**src/rtl/ram_port_arbiter_pkg.sv**
```systemverilog
// Shared types and constants for the CPU / debug-loader RAM port arbiter.
package ram_port_arbiter_pkg;

  localparam int DEF_ADDR_W = 8;
  localparam int DEF_DATA_W = 32;

  localparam logic PORT_CPU = 1'b0;
  localparam logic PORT_DBG = 1'b1;

  typedef enum logic [1:0] {
    ST_IDLE = 2'd0,
    ST_CPU  = 2'd1,
    ST_DBG  = 2'd2
  } owner_state_t;

endpackage

```
**src/rtl/ram_port_arbiter.sv**
```systemverilog
// Arbitrates a single-port RAM between a CPU port and a bursting debug loader.
module ram_port_arbiter
  import ram_port_arbiter_pkg::*;
#(
  parameter int ADDR_W    = DEF_ADDR_W,
  parameter int DATA_W    = DEF_DATA_W,
  parameter int MAX_BURST = 4
) (
  input  logic              clk,
  input  logic              reset,
  input  logic              cpu_req,
  input  logic              cpu_we,
  input  logic [ADDR_W-1:0] cpu_addr,
  input  logic [DATA_W-1:0] cpu_wdata,
  output logic              cpu_gnt,
  output logic              cpu_stall,
  output logic              cpu_rvalid,
  output logic [DATA_W-1:0] cpu_rdata,
  input  logic              dbg_req,
  input  logic              dbg_we,
  input  logic              dbg_last,
  input  logic [ADDR_W-1:0] dbg_addr,
  input  logic [DATA_W-1:0] dbg_wdata,
  output logic              dbg_gnt,
  output logic              dbg_rvalid,
  output logic [DATA_W-1:0] dbg_rdata,
  output logic              ram_en,
  output logic              ram_we,
  output logic [ADDR_W-1:0] ram_addr,
  output logic [DATA_W-1:0] ram_wdata,
  input  logic [DATA_W-1:0] ram_rdata
);

  localparam logic [3:0] BURST_LAST = 4'(MAX_BURST - 1);

  owner_state_t state, state_nxt;
  logic       last_owner, last_owner_nxt;
  logic [3:0] beat_cnt, beat_cnt_nxt;
  logic       tag_cpu_rd, tag_dbg_rd;

  always_ff @(posedge clk) begin
    if (reset) begin
      state      <= ST_IDLE;
      last_owner <= PORT_DBG;
      beat_cnt   <= 4'd0;
      tag_cpu_rd <= 1'b0;
      tag_dbg_rd <= 1'b0;
    end else begin
      state      <= state_nxt;
      last_owner <= last_owner_nxt;
      beat_cnt   <= beat_cnt_nxt;
      tag_cpu_rd <= cpu_gnt && !cpu_we;
      tag_dbg_rd <= dbg_gnt && !dbg_we;
    end
  end

  // Grants and read-valids are forced low during the reset cycle so no RAM access leaks out.
  always_comb begin
    cpu_gnt    = !reset && (state == ST_CPU) && cpu_req;
    dbg_gnt    = !reset && (state == ST_DBG) && dbg_req;
    cpu_stall  = cpu_req && !cpu_gnt;
    cpu_rvalid = !reset && tag_cpu_rd;
    dbg_rvalid = !reset && tag_dbg_rd;
    cpu_rdata  = ram_rdata;
    dbg_rdata  = ram_rdata;
    ram_en     = cpu_gnt || dbg_gnt;
    ram_we     = (cpu_gnt && cpu_we) || (dbg_gnt && dbg_we);
    ram_addr   = dbg_gnt ? dbg_addr : cpu_addr;
    ram_wdata  = dbg_gnt ? dbg_wdata : cpu_wdata;
  end

  always_comb begin
    state_nxt      = state;
    beat_cnt_nxt   = 4'd0;
    last_owner_nxt = last_owner;
    if (cpu_gnt) last_owner_nxt = PORT_CPU;
    if (dbg_gnt) last_owner_nxt = PORT_DBG;
    case (state)
      ST_IDLE: begin
        if (cpu_req && dbg_req) state_nxt = (last_owner == PORT_CPU) ? ST_DBG : ST_CPU;
        else if (cpu_req)       state_nxt = ST_CPU;
        else if (dbg_req)       state_nxt = ST_DBG;
        else                    state_nxt = ST_IDLE;
      end
      ST_CPU: begin
        if (dbg_req)      state_nxt = ST_DBG;
        else if (cpu_req) state_nxt = ST_CPU;
        else              state_nxt = ST_IDLE;
      end
      ST_DBG: begin
        // A waiting CPU always takes the slot once a burst ends; otherwise a new burst restarts the count.
        if (dbg_req && !dbg_last && (beat_cnt < BURST_LAST)) begin
          state_nxt    = ST_DBG;
          beat_cnt_nxt = beat_cnt + 4'd1;
        end else if (cpu_req) state_nxt = ST_CPU;
        else if (dbg_req)     state_nxt = ST_DBG;
        else                  state_nxt = ST_IDLE;
      end
      default: state_nxt = ST_IDLE;
    endcase
  end

endmodule

```
**config.mk**
```make
export PLATFORM = ihp-sg13g2
export DESIGN_NAME = ram_port_arbiter
export DESIGN_NICKNAME = d
export VERILOG_FILES = /design/src/rtl/ram_port_arbiter_pkg.sv /design/src/rtl/ram_port_arbiter.sv
export SDC_FILE = /design/constraint.sdc
export NUM_CORES = 1
export LEC_CHECK = 0
export BUFFER_PORTS_ARGS = -buffer_cell sg13g2_buf_2
export CORE_UTILIZATION = 30
export DETAILED_ROUTE_END_ITERATION = 12
export PLACE_DENSITY = 0.79
export SKIP_LAST_GASP = 1
export SLEW_MARGIN = 20
export SYNTH_ARGS = -nofsm -noshare
export SYNTH_HDL_FRONTEND = slang
export SYNTH_SLANG_ARGS = --single-unit
```
**constraint.sdc**
```tcl
create_clock -name clk -period 1.1 [get_ports clk]
set_input_delay 0.22 -clock clk [delete_from_list [all_inputs] [get_ports clk]]
set_output_delay 0.22 -clock clk [all_outputs]
set_load 0.05 [all_outputs]
```
==> key figures, run 1 <==
Floorplan
  • Die Area: 14000 µm²
  • # IOs: 230
  • Die X-Extent: 118 µm
  • # rows: 21
  • Starting density of the core: 31.6%
  • Die Y: 118 µm
  • Core footprint: 6590 µm²
  • # Taps: 0

Setup path
  • Most used cell, CP: buf_16
  • Crit-path max FO: 8
  • Startpoint types: flop
  • CP arrival: 1.17 ns
  • Critical Path RT: 0.88 ns
  • CP Cell Sequence: nand2b_2 > nor2_2 > nand2_2 > inv_4 > buf_16 > buf_16 > mux2_1 > buf_4
  • Critical path type: reg -> out
  • Crit path from: state[0]
  • R2r startpoint: state[0]
  • Slowest CP cell: dfrbpq_2
  • Worst setup EP type: primary output
  • Slowest stage delay, CP: 0.19 ns

Yosys
  • Synth Cell Area: 2080 µm²
  • Number of synthesized register bits: 9
  • YS warnings: 1
  • Gate Count Post-Synth: 158
  • Average cell area after synthesis: 13.2 µm²
  • Primary FF master, synth: dfrbpq_1
  • Sequential share of the synthesized area: 21.2%
  • Synth cell types: 24

Place
  • Pre-CTS setup slack: -0.103 ns
  • Hpwl dp: 6250 µm
  • RePlAce Congestion: 0.599
  • Input/output buffers: 133
  • Post-DP Area: 3080 µm²

Clock network
  • CTS H-tree lvls: 1
  • Clock root cell: buf_4
  • CTS tree: done
  • Hold Buf Count CTS: 0
  • Max Root-Sink Buffers: 2
  • Clk slew on worst S/H paths: 0.04 ns
  • Clock Latency Late Sink: 0.16 ns
  • Cts bufs inserted: 3
  • Clock Sinks: 9

Global route
  • Grt ovf: 0
  • Number of global-route vias before repair: 1453
  • Total Routing Usage GR: 7.48%
  • Initial antenna violation count: 0
  • Largest net degree at the start of global routing: 9
  • First-pass GRT wire length: 11300 µm

Drt
  • DRC: 0
  • Post-route ant nets: 0
  • Iter 0 DRT Violations: 30
  • Vias per inst: 4.93
  • Final WL: 8360 µm
  • Via Count: 1351
  • DR pass1 iterations: 4
  • Routed WL per cell: 30.5 µm

Timing
  • RSZ-0062 raised after global routing: true
  • Count of pins over their slew limit: 0
  • Final Skew: 0.000215 ns
  • Least-Margin Pin Slew: 0.204 ns
  • Setup ws final: -0.290 ns
  • Max-fanout violation count: 0
  • Final min period: 1.39 ns
  • Hold Vio Cnt, Final: 0
  • Slew headroom: 91.9%
  • Final setup violation count: 46
  • Crit share post-route: 126%
  • Fmax: 719 MHz

Power
  • P_sw: 355 µW
  • LEAKAGE: 0.226 µW
  • Maximum VDD drop: 4.19 mV
  • Reg power frac: 38.2%
  • Clock power frac: 14.0%
  • Power density over cell area: 321 nW/µm²
  • Logic gate share of total power: 47.8%
  • Tot Pwr: 1190 µW
  • Internal power: 838 µW
  • Switching Share: 29.8%

Final layout
  • Filler Cells Inserted: 336
  • Syn-to-layout area delta: 78.6%
  • Share of cells above drive strength 1: 59.9%
  • Fin area: 3720 µm²
  • Final Net Count: 394
  • Antenna diode count: 0

Worst hold path
  • Hold Crit Start: dbg_we
  • Worst min path class: in -> reg

Status
  • Violated checks: negative setup slack
  • Status: finished, violations left

Flow run
  • Max Cap Violations: 0
[cell usage after synthesis (2+ instances only)]
| library cell | count | share of area, % |
|---|---|---|
| mux2_1 | 35 | 30 |
| inv_1 | 7 | 1.8 |
| buf_8 | 4 | 4.5 |
| a21o_1 | 2 | 1.2 |
| dfrbpq_1 | 9 | 21 |
| nor2_1 | 5 | 1.7 |
| nor2b_1 | 2 | 0.87 |
| nand2_1 | 7 | 2.4 |
| o21ai_1 | 3 | 1.3 |
| a21oi_1 | 3 | 1.3 |
| buf_1 | 64 | 22 |
| mux2_2 | 5 | 4.8 |
[power by group through the flow]
| stage | Clock, µW | Combinational [µW] | Sequential (µW) |
|---|---|---|---|
| 5_1_grt | 186 | 598 | 457 |
| 4_1_cts | 171 | 542 | 455 |
| 2_1_floorplan | 0 | 510 | 460 |
| 6_report | 167 | 570 | 456 |
| 3_3_place_gp | 0 | 464 | 459 |
| 3_5_place_dp | 0 | 468 | 460 |
[worst max-delay path, delay by kind of cell (launching register included)]
kind	cells	cell delay (ns)
flip-flops	1	0.19
multiplexers	1	0.17
buffers and inverters	4	0.37
AND/OR/NAND/NOR	3	0.29
[sequential cells by signal (all words and copies together), names as in the netlist]
name	count
beat_cnt	4
state	2
last_owner	1
tag_cpu_rd	1
tag_dbg_rd	1
[worst paths after layout]
check	endpoint	slack [ns]	cells past startpoint
worst min-delay path	tag_dbg_rd	0.19	2
worst max-delay path	ram_wdata[9]	-0.29	8
worst max register to register	tag_cpu_rd	-0.15	12
worst min register to register	beat_cnt[0]	0.28	1
[through the flow]
stage,hold slack [ns],setup TNS (ns),util (%),cells
global route,0.185,-13.91,56.4,274
detailed placement,0.279,-2.70,46.8,254
global placement,0.266,-2.23,46.8,254
floorplan,0.256,0,-,167
CTS,0.175,-8.44,54.8,278
finish,0.186,-10.20,56.4,274
[placed cells by master (no fill, tap or decap)]
cell type,count
buf_8,19
nand2_2,4
inv_4,1
a21o_1,2
mux2_1,35
o21ai_1,3
a22oi_1,1
buf_16,3
nor2_2,1
mux2_2,5
tiehi,9
xnor2_1,1
nand2b_2,1
a21oi_1,3
nand2_1,4
nor4_1,1
nor2b_1,2
buf_1,26
dfrbpq_2,1
inv_2,2
nor2_1,5
buf_2,92
nand2b_1,1
nor3_2,1
buf_4,34
nand3_1,1
dfrbpq_1,8
inv_1,6
tielo,2
[timing repair]
| action | CTS | global route |
|---|---|---|
| pin swaps | 4 | 4 |
| setup buffers | 22 | 9 |
| hold endpoints to repair | 0 | 0 |
| endpoints found under the setup margin | 44 | 49 |
| resized for setup | 59 | 13 |
[logic make-up (layout without fill, tap and decap cells)]
family	Yosys count	count (layout)	share of synthesized area (%)
buffers and inverters	76	183	29.2
muxes	40	40	35.3
and+or+nand+nor	21	21	8.62
AOI/OAI and AO/OA	9	9	4.35
DFF	9	9	21.2
other	2	11	0.697
xor gates and xnor gates	1	1	0.697
[layer usage]
layer	wire [µm]	track usage, %	up-vias
Metal3	3310	10.8	14
Metal2	4940	20.3	656
Metal4	111	0.0339	0
Metal1	-	-	681
Metal5	0	0	-
[area by class of cell]
type	count	area, µm²	area share (%)
tie cells	11	79.8	2.15
clock inverters	1	5.44	0.146
repair buffers	171	2060	55.3
flip-flops and latches	9	443	11.9
clock buffers	3	43.5	1.17
multi-input cells	71	1040	27.9
inverters	8	52.6	1.41
(Power assumes the default switching activity.)
==> run 2: changes to the inputs <==
BUFFER_PORTS_ARGS = -buffer_cell sg13g2_buf_4   (was -buffer_cell sg13g2_buf_2)
==> run 2 against run 1 <==
Compared with the run above: the run still ends with negative setup slack unresolved; power is 3.9% higher; sequential power is essentially flat; via count decreased by 4.7%; cell count down 2.6%; first-iteration DRC count rose to 2.8 times the previous value; clock skew grew 0.0031 ns; final area grew 7.9%; core utilization grew 4.4 points; clock power grew 4%; sequential share of layout area is 0.87 points lower; global-route usage is essentially flat; non-clock buffer count shrank 7; critical path type unchanged; largest cell class unchanged; largest power group unchanged.
==> key figures, run 2 (synthesis results as in run 1) <==
Drt
  • Via Count: 1288
  • Final WL: 8160 µm
  • Routed WL per cell: 30.6 µm
  • DRC: 0
  • DR pass1 iterations: 4
  • Vias per inst: 4.82
  • Iter 0 DRT Violations: 85
  • Post-route ant nets: 0

Clock network
  • Max Root-Sink Buffers: 2
  • CTS tree: done
  • Cts bufs inserted: 3
  • CTS H-tree lvls: 1
  • Hold Buf Count CTS: 0
  • Clock root cell: buf_4
  • Clk slew on worst S/H paths: 0.04 ns
  • Clock Latency Late Sink: 0.17 ns
  • Clock Sinks: 9

Place
  • Placed cell count: 252
  • Input/output buffers: 133
  • Post-DP Area: 3780 µm²
  • Hpwl dp: 7180 µm
  • RePlAce Congestion: 0.646

Floorplan
  • Core footprint: 6590 µm²
  • Die Y: 118 µm
  • Die Area: 14000 µm²
  • # rows: 21
  • # Taps: 0
  • # IOs: 230
  • Die X-Extent: 118 µm
  • Starting density of the core: 31.6%

Setup path
  • Crit-path max FO: 8
  • Critical path type: reg -> out
  • Critical Path RT: 0.88 ns
  • CP arrival: 1.11 ns
  • Startpoint types: flop
  • Worst setup EP type: primary output

Timing
  • Setup ws final: -0.232 ns
  • Hold Vio Cnt, Final: 0
  • RSZ-0062 raised after global routing: true
  • Fmax: 751 MHz
  • Max-fanout violation count: 0
  • Count of pins over their slew limit: 0
  • Final Skew: 0.00336 ns
  • Final setup violation count: 48
  • Crit share post-route: 121%
  • Least-Margin Pin Slew: 0.184 ns
  • Slew headroom: 92.7%
  • Final min period: 1.33 ns

Power
  • P_sw: 352 µW
  • Power density over cell area: 309 nW/µm²
  • Logic gate share of total power: 49.2%
  • LEAKAGE: 0.210 µW
  • Reg power frac: 36.8%
  • Maximum VDD drop: 3.77 mV
  • Switching Share: 28.4%
  • Clock power frac: 14.0%
  • Internal power: 888 µW

Flow run
  • Max Cap Violations: 0

Status
  • Violated checks: negative setup slack
  • Status: finished, violations left

Final layout
  • Most frequent cells in the layout: buf_4, mux2_1, buf_1
  • Most common cell after layout, fill and taps aside: buf_4
  • Antenna diode count: 0
  • Final std cells w/o fill: 267
  • Most flops, register: beat_cnt
  • Final Net Count: 387
  • Syn-to-layout area delta: 92.6%
  • Largest regs: beat_cnt (4), state (2)
  • Fin area: 4010 µm²
  • Filler Cells Inserted: 342
  • Share of cells above drive strength 1: 59.2%
  • Number of flip-flops in the largest register: 4

Global route
  • Number of global-route vias before repair: 1421
  • Largest net degree at the start of global routing: 9
  • Initial antenna violation count: 0
  • Grt ovf: 0
  • Total Routing Usage GR: 7.53%
  • First-pass GRT wire length: 11300 µm

Worst hold path
  • Worst min path class: in -> reg
run 2: changes by cell type in the layout (fill, tap and decap cells not counted), sizes merged:
| cell | change |
|---|---|
| buf | -7 |
run 2: repair_timing:
action / 4_1_cts / 5_1_grt
pin swaps: 3 / 0
resized for setup: 12 / 3
setup buffers: 4 / 8
setup endpoints to repair: 44 / 45
run 2: worst paths after layout:
check / start / to / slack, ns / depth (start not counted)
setup / recovery: state[0] / ram_addr[0] / -0.23 / 8
hold / removal: cpu_we / tag_cpu_rd / 0.18 / 2
setup reg to reg: state[0] / beat_cnt[0] / -0.18 / 13
hold reg to reg: beat_cnt[0] / beat_cnt[0] / 0.28 / 1
run 2: cell type report:
| type | count | area (µm²) | area share, % |
|---|---|---|---|
| multi-input cells | 71 | 1030 | 25.7 |
| clock buffers | 3 | 43.5 | 1.09 |
| flip-flops and latches | 9 | 443 | 11.0 |
| tie cells | 11 | 79.8 | 1.99 |
| inverters | 8 | 50.8 | 1.27 |
| clock inverters | 1 | 5.44 | 0.136 |
| repair buffers | 164 | 2360 | 58.8 |
run 2: critical path: stages, from the launching register on:
cell and delay [ns]:
dfrbpq_1 0.18, nand2b_2 0.12, nor2_2 0.07, nand2_2 0.08
inv_4 0.06, buf_8 0.10, buf_1 0.07, mux2_1 0.16
buf_4 0.11
run 2: power by group through the flow:
| stage | registers [µW] | clock network [µW] | logic [µW] |
|---|---|---|---|
| 3_5_place_dp | 460 | 0 | 580 |
| 3_3_place_gp | 460 | 0 | 574 |
| 5_1_grt | 457 | 196 | 639 |
| 4_1_cts | 456 | 180 | 598 |
| 2_1_floorplan | 460 | 0 | 510 |
| 6_report | 456 | 174 | 610 |
run 2: per-layer routing:
layer	GRT usage [%]	routed length, µm	up-vias	share of wire (%)
Metal1	-	-	666	-
Metal2	19.0	4750	608	58
Metal3	11.9	3350	14	41
Metal4	0.0339	62	0	0.76
Metal5	0	0	-	0
run 2: per-stage QoR:
| stage | hold WS (ns) | worst slack (ns) | util [%] | total power [µW] | TNS (ns) |
|---|---|---|---|---|---|
| after detailed placement | 0.276 | -0.0820 | 57.4 | 1040 | -1.33 |
| after CTS | 0.175 | -0.216 | 59.7 | 1230 | -7.64 |
| after global placement | 0.270 | -0.0690 | 57.4 | 1030 | -1.03 |
| after global routing | 0.171 | -0.305 | 60.9 | 1290 | -12.22 |
| after floorplan | 0.256 | 0.00186 | - | 970 | 0 |
| final | 0.181 | -0.232 | 60.9 | 1240 | -8.96 |
==> run 3: changes to the inputs <==
ABC_CLOCK_PERIOD_IN_PS = 1100   (was default)
TNS_END_PERCENT = 10   (was default)
==> run 3 against run 2 <==
Compared with the run above: critical endpoint unchanged; fmax rose by 1.3%; die area is the same; via count shrank 3.8%; flip-flop and latch count unchanged; sequential share of layout area rose by 0.33 points; count of clock-buffer cells in the layout did not move; hold slack got worse by 0.00092 ns; final area shrank 3.3%; non-clock buffer count is 8 lower; register-to-register slack improved by 0.45 ns; the run still ends with negative setup slack unresolved.
==> key figures, run 3 (synthesis results as in run 1) <==
Timing
  • Final setup violation count: 44
  • Crit share post-route: 120%
  • Final min period: 1.31 ns
  • Setup TNS: -7.79 ns
  • Final Skew: 0.00326 ns
  • Slew headroom: 92.7%
  • Least-Margin Pin Slew: 0.183 ns
  • Hold Vio Cnt, Final: 0
  • Setup ws final: -0.215 ns
  • RSZ-0062 raised after global routing: true
  • Max-fanout violation count: 0
  • Count of pins over their slew limit: 0
  • Fmax: 761 MHz

Global route
  • Grt ovf: 0
  • Initial antenna violation count: 0
  • Number of global-route vias before repair: 1404
  • First-pass GRT wire length: 10900 µm
  • Total Routing Usage GR: 7.32%
  • Largest net degree at the start of global routing: 9

Power
  • P_sw: 343 µW
  • Switching Share: 28.3%
  • Maximum VDD drop: 3.67 mV
  • Power density over cell area: 313 nW/µm²
  • Logic gate share of total power: 48.2%
  • Reg power frac: 37.5%
  • LEAKAGE: 0.213 µW
  • Clock power frac: 14.3%
  • Internal power: 871 µW
  • Tot Pwr: 1210 µW

Drt
  • Vias per inst: 4.78
  • Routed WL per cell: 29.7 µm
  • DR pass1 iterations: 4
  • Final WL: 7700 µm
  • Via Count: 1239
  • Post-route ant nets: 0
  • Iter 0 DRT Violations: 64
  • DRC: 0

Final layout
  • Syn-to-layout area delta: 86.2%
  • Most flops, register: beat_cnt
  • Fin area: 3880 µm²
  • Most frequent cells in the layout: buf_4, mux2_1, buf_1
  • Number of flip-flops in the largest register: 4
  • Antenna diode count: 0
  • Share of cells above drive strength 1: 59.1%
  • Filler Cells Inserted: 358
  • Final std cells w/o fill: 259
  • Most common cell after layout, fill and taps aside: buf_4
  • Final Net Count: 379
  • Largest regs: beat_cnt (4), state (2)

Place
  • Input/output buffers: 133
  • Placed cell count: 252
  • Post-DP Area: 3780 µm²
  • RePlAce Congestion: 0.646
  • Hpwl dp: 7180 µm
  • Pre-CTS setup slack: -0.0820 ns

Floorplan
  • Core footprint: 6590 µm²
  • Die Area: 14000 µm²
  • Die X-Extent: 118 µm
  • # Taps: 0
  • # rows: 21
  • Die Y: 118 µm
  • Starting density of the core: 31.6%
  • # IOs: 230

Status
  • Violated checks: negative setup slack
  • Status: finished, violations left

Clock network
  • CTS tree: done
  • Max Root-Sink Buffers: 2
  • Cts bufs inserted: 3
  • Clock Sinks: 9
  • Clock root cell: buf_4
  • Clk slew on worst S/H paths: 0.04 ns
  • Clock Latency Late Sink: 0.17 ns
  • Hold Buf Count CTS: 0
  • CTS H-tree lvls: 1

Setup path
  • FF-to-FF setup slack: 0.27 ns
  • Crit-path max FO: 8
  • CP delay by family, top: buffers and inverters
  • Critical Path RT: 0.88 ns
  • Slowest stage delay, CP: 0.17 ns
  • Worst setup EP type: primary output
  • CP bufs+invs: 4
  • CP Cell Sequence: nand2b_2 > nor2_2 > nand2_2 > inv_4 > buf_8 > buf_1 > mux2_1 > buf_4
  • CP arrival: 1.09 ns
  • Startpoint types: flop
  • Slowest CP cell: dfrbpq_1
  • Critical path type: reg -> out

Flow run
  • Max Cap Violations: 0

Worst hold path
  • Worst min path class: in -> reg
run 3: cell types whose count changed in the layout (fill, tap and decap cells not counted), sizes merged:
cell  previous run  this run
buf            167       159
run 3: final cells by class:
class                      instances  area, µm²  area share (%)
inverter                           8       49.0            1.26
multi-input combinational         71       1030            26.5
clock inverter                     1       5.44           0.140
tie                               11       79.8            2.06
sequential                         9        441            11.4
clock buffer                       3       43.5            1.12
timing repair buffer             156       2230            57.6
run 3: per-stage QoR:
stage	util, %	hold WS [ns]
after floorplan	-	0.256
after global placement	57.4	0.270
after detailed placement	57.4	0.276
after CTS	58.2	0.176
after global routing	58.8	0.168
final	58.8	0.180
run 3: worst reg2reg max path, stage delays in order, from the launching register on:
cell,delay (ns)
dfrbpq_1,0.17
nand2b_2,0.11
nor2_2,0.07
buf_1,0.09
buf_1,0.07
nand3_1,0.12
nor2_1,0.08
run 3: power by group through the flow:
stage	clock network (µW)	registers, µW	logic [µW]
final	173	455	586
after global routing	196	455	614
after CTS	180	455	582
after detailed placement	0	460	580
after global placement	0	460	574
after floorplan	0	460	510
run 3: worst paths after layout:
kind | startpoint | end | depth (start not counted)
max | state[0] | ram_addr[0] | 8
min | cpu_we | tag_cpu_rd | 2
max reg2reg | state[0] | beat_cnt[0] | 6
min reg2reg | beat_cnt[0] | beat_cnt[0] | 1
run 3: what timing repair did:
item | 4_1_cts | 5_1_grt
setup endpoints to repair | 44 | 44
setup buffers | 0 | 3
endpoints found under the hold margin | 0 | 0
pin swaps | 1 | 0
resized for setup | 1 | 2
run 3: layer usage:
metal,track usage [%],vias up,wire length [µm]
Metal5,0,-,0
Metal4,0.0339,0,49
Metal1,-,649,-
Metal2,18.1,578,4350
Metal3,11.9,12,3300
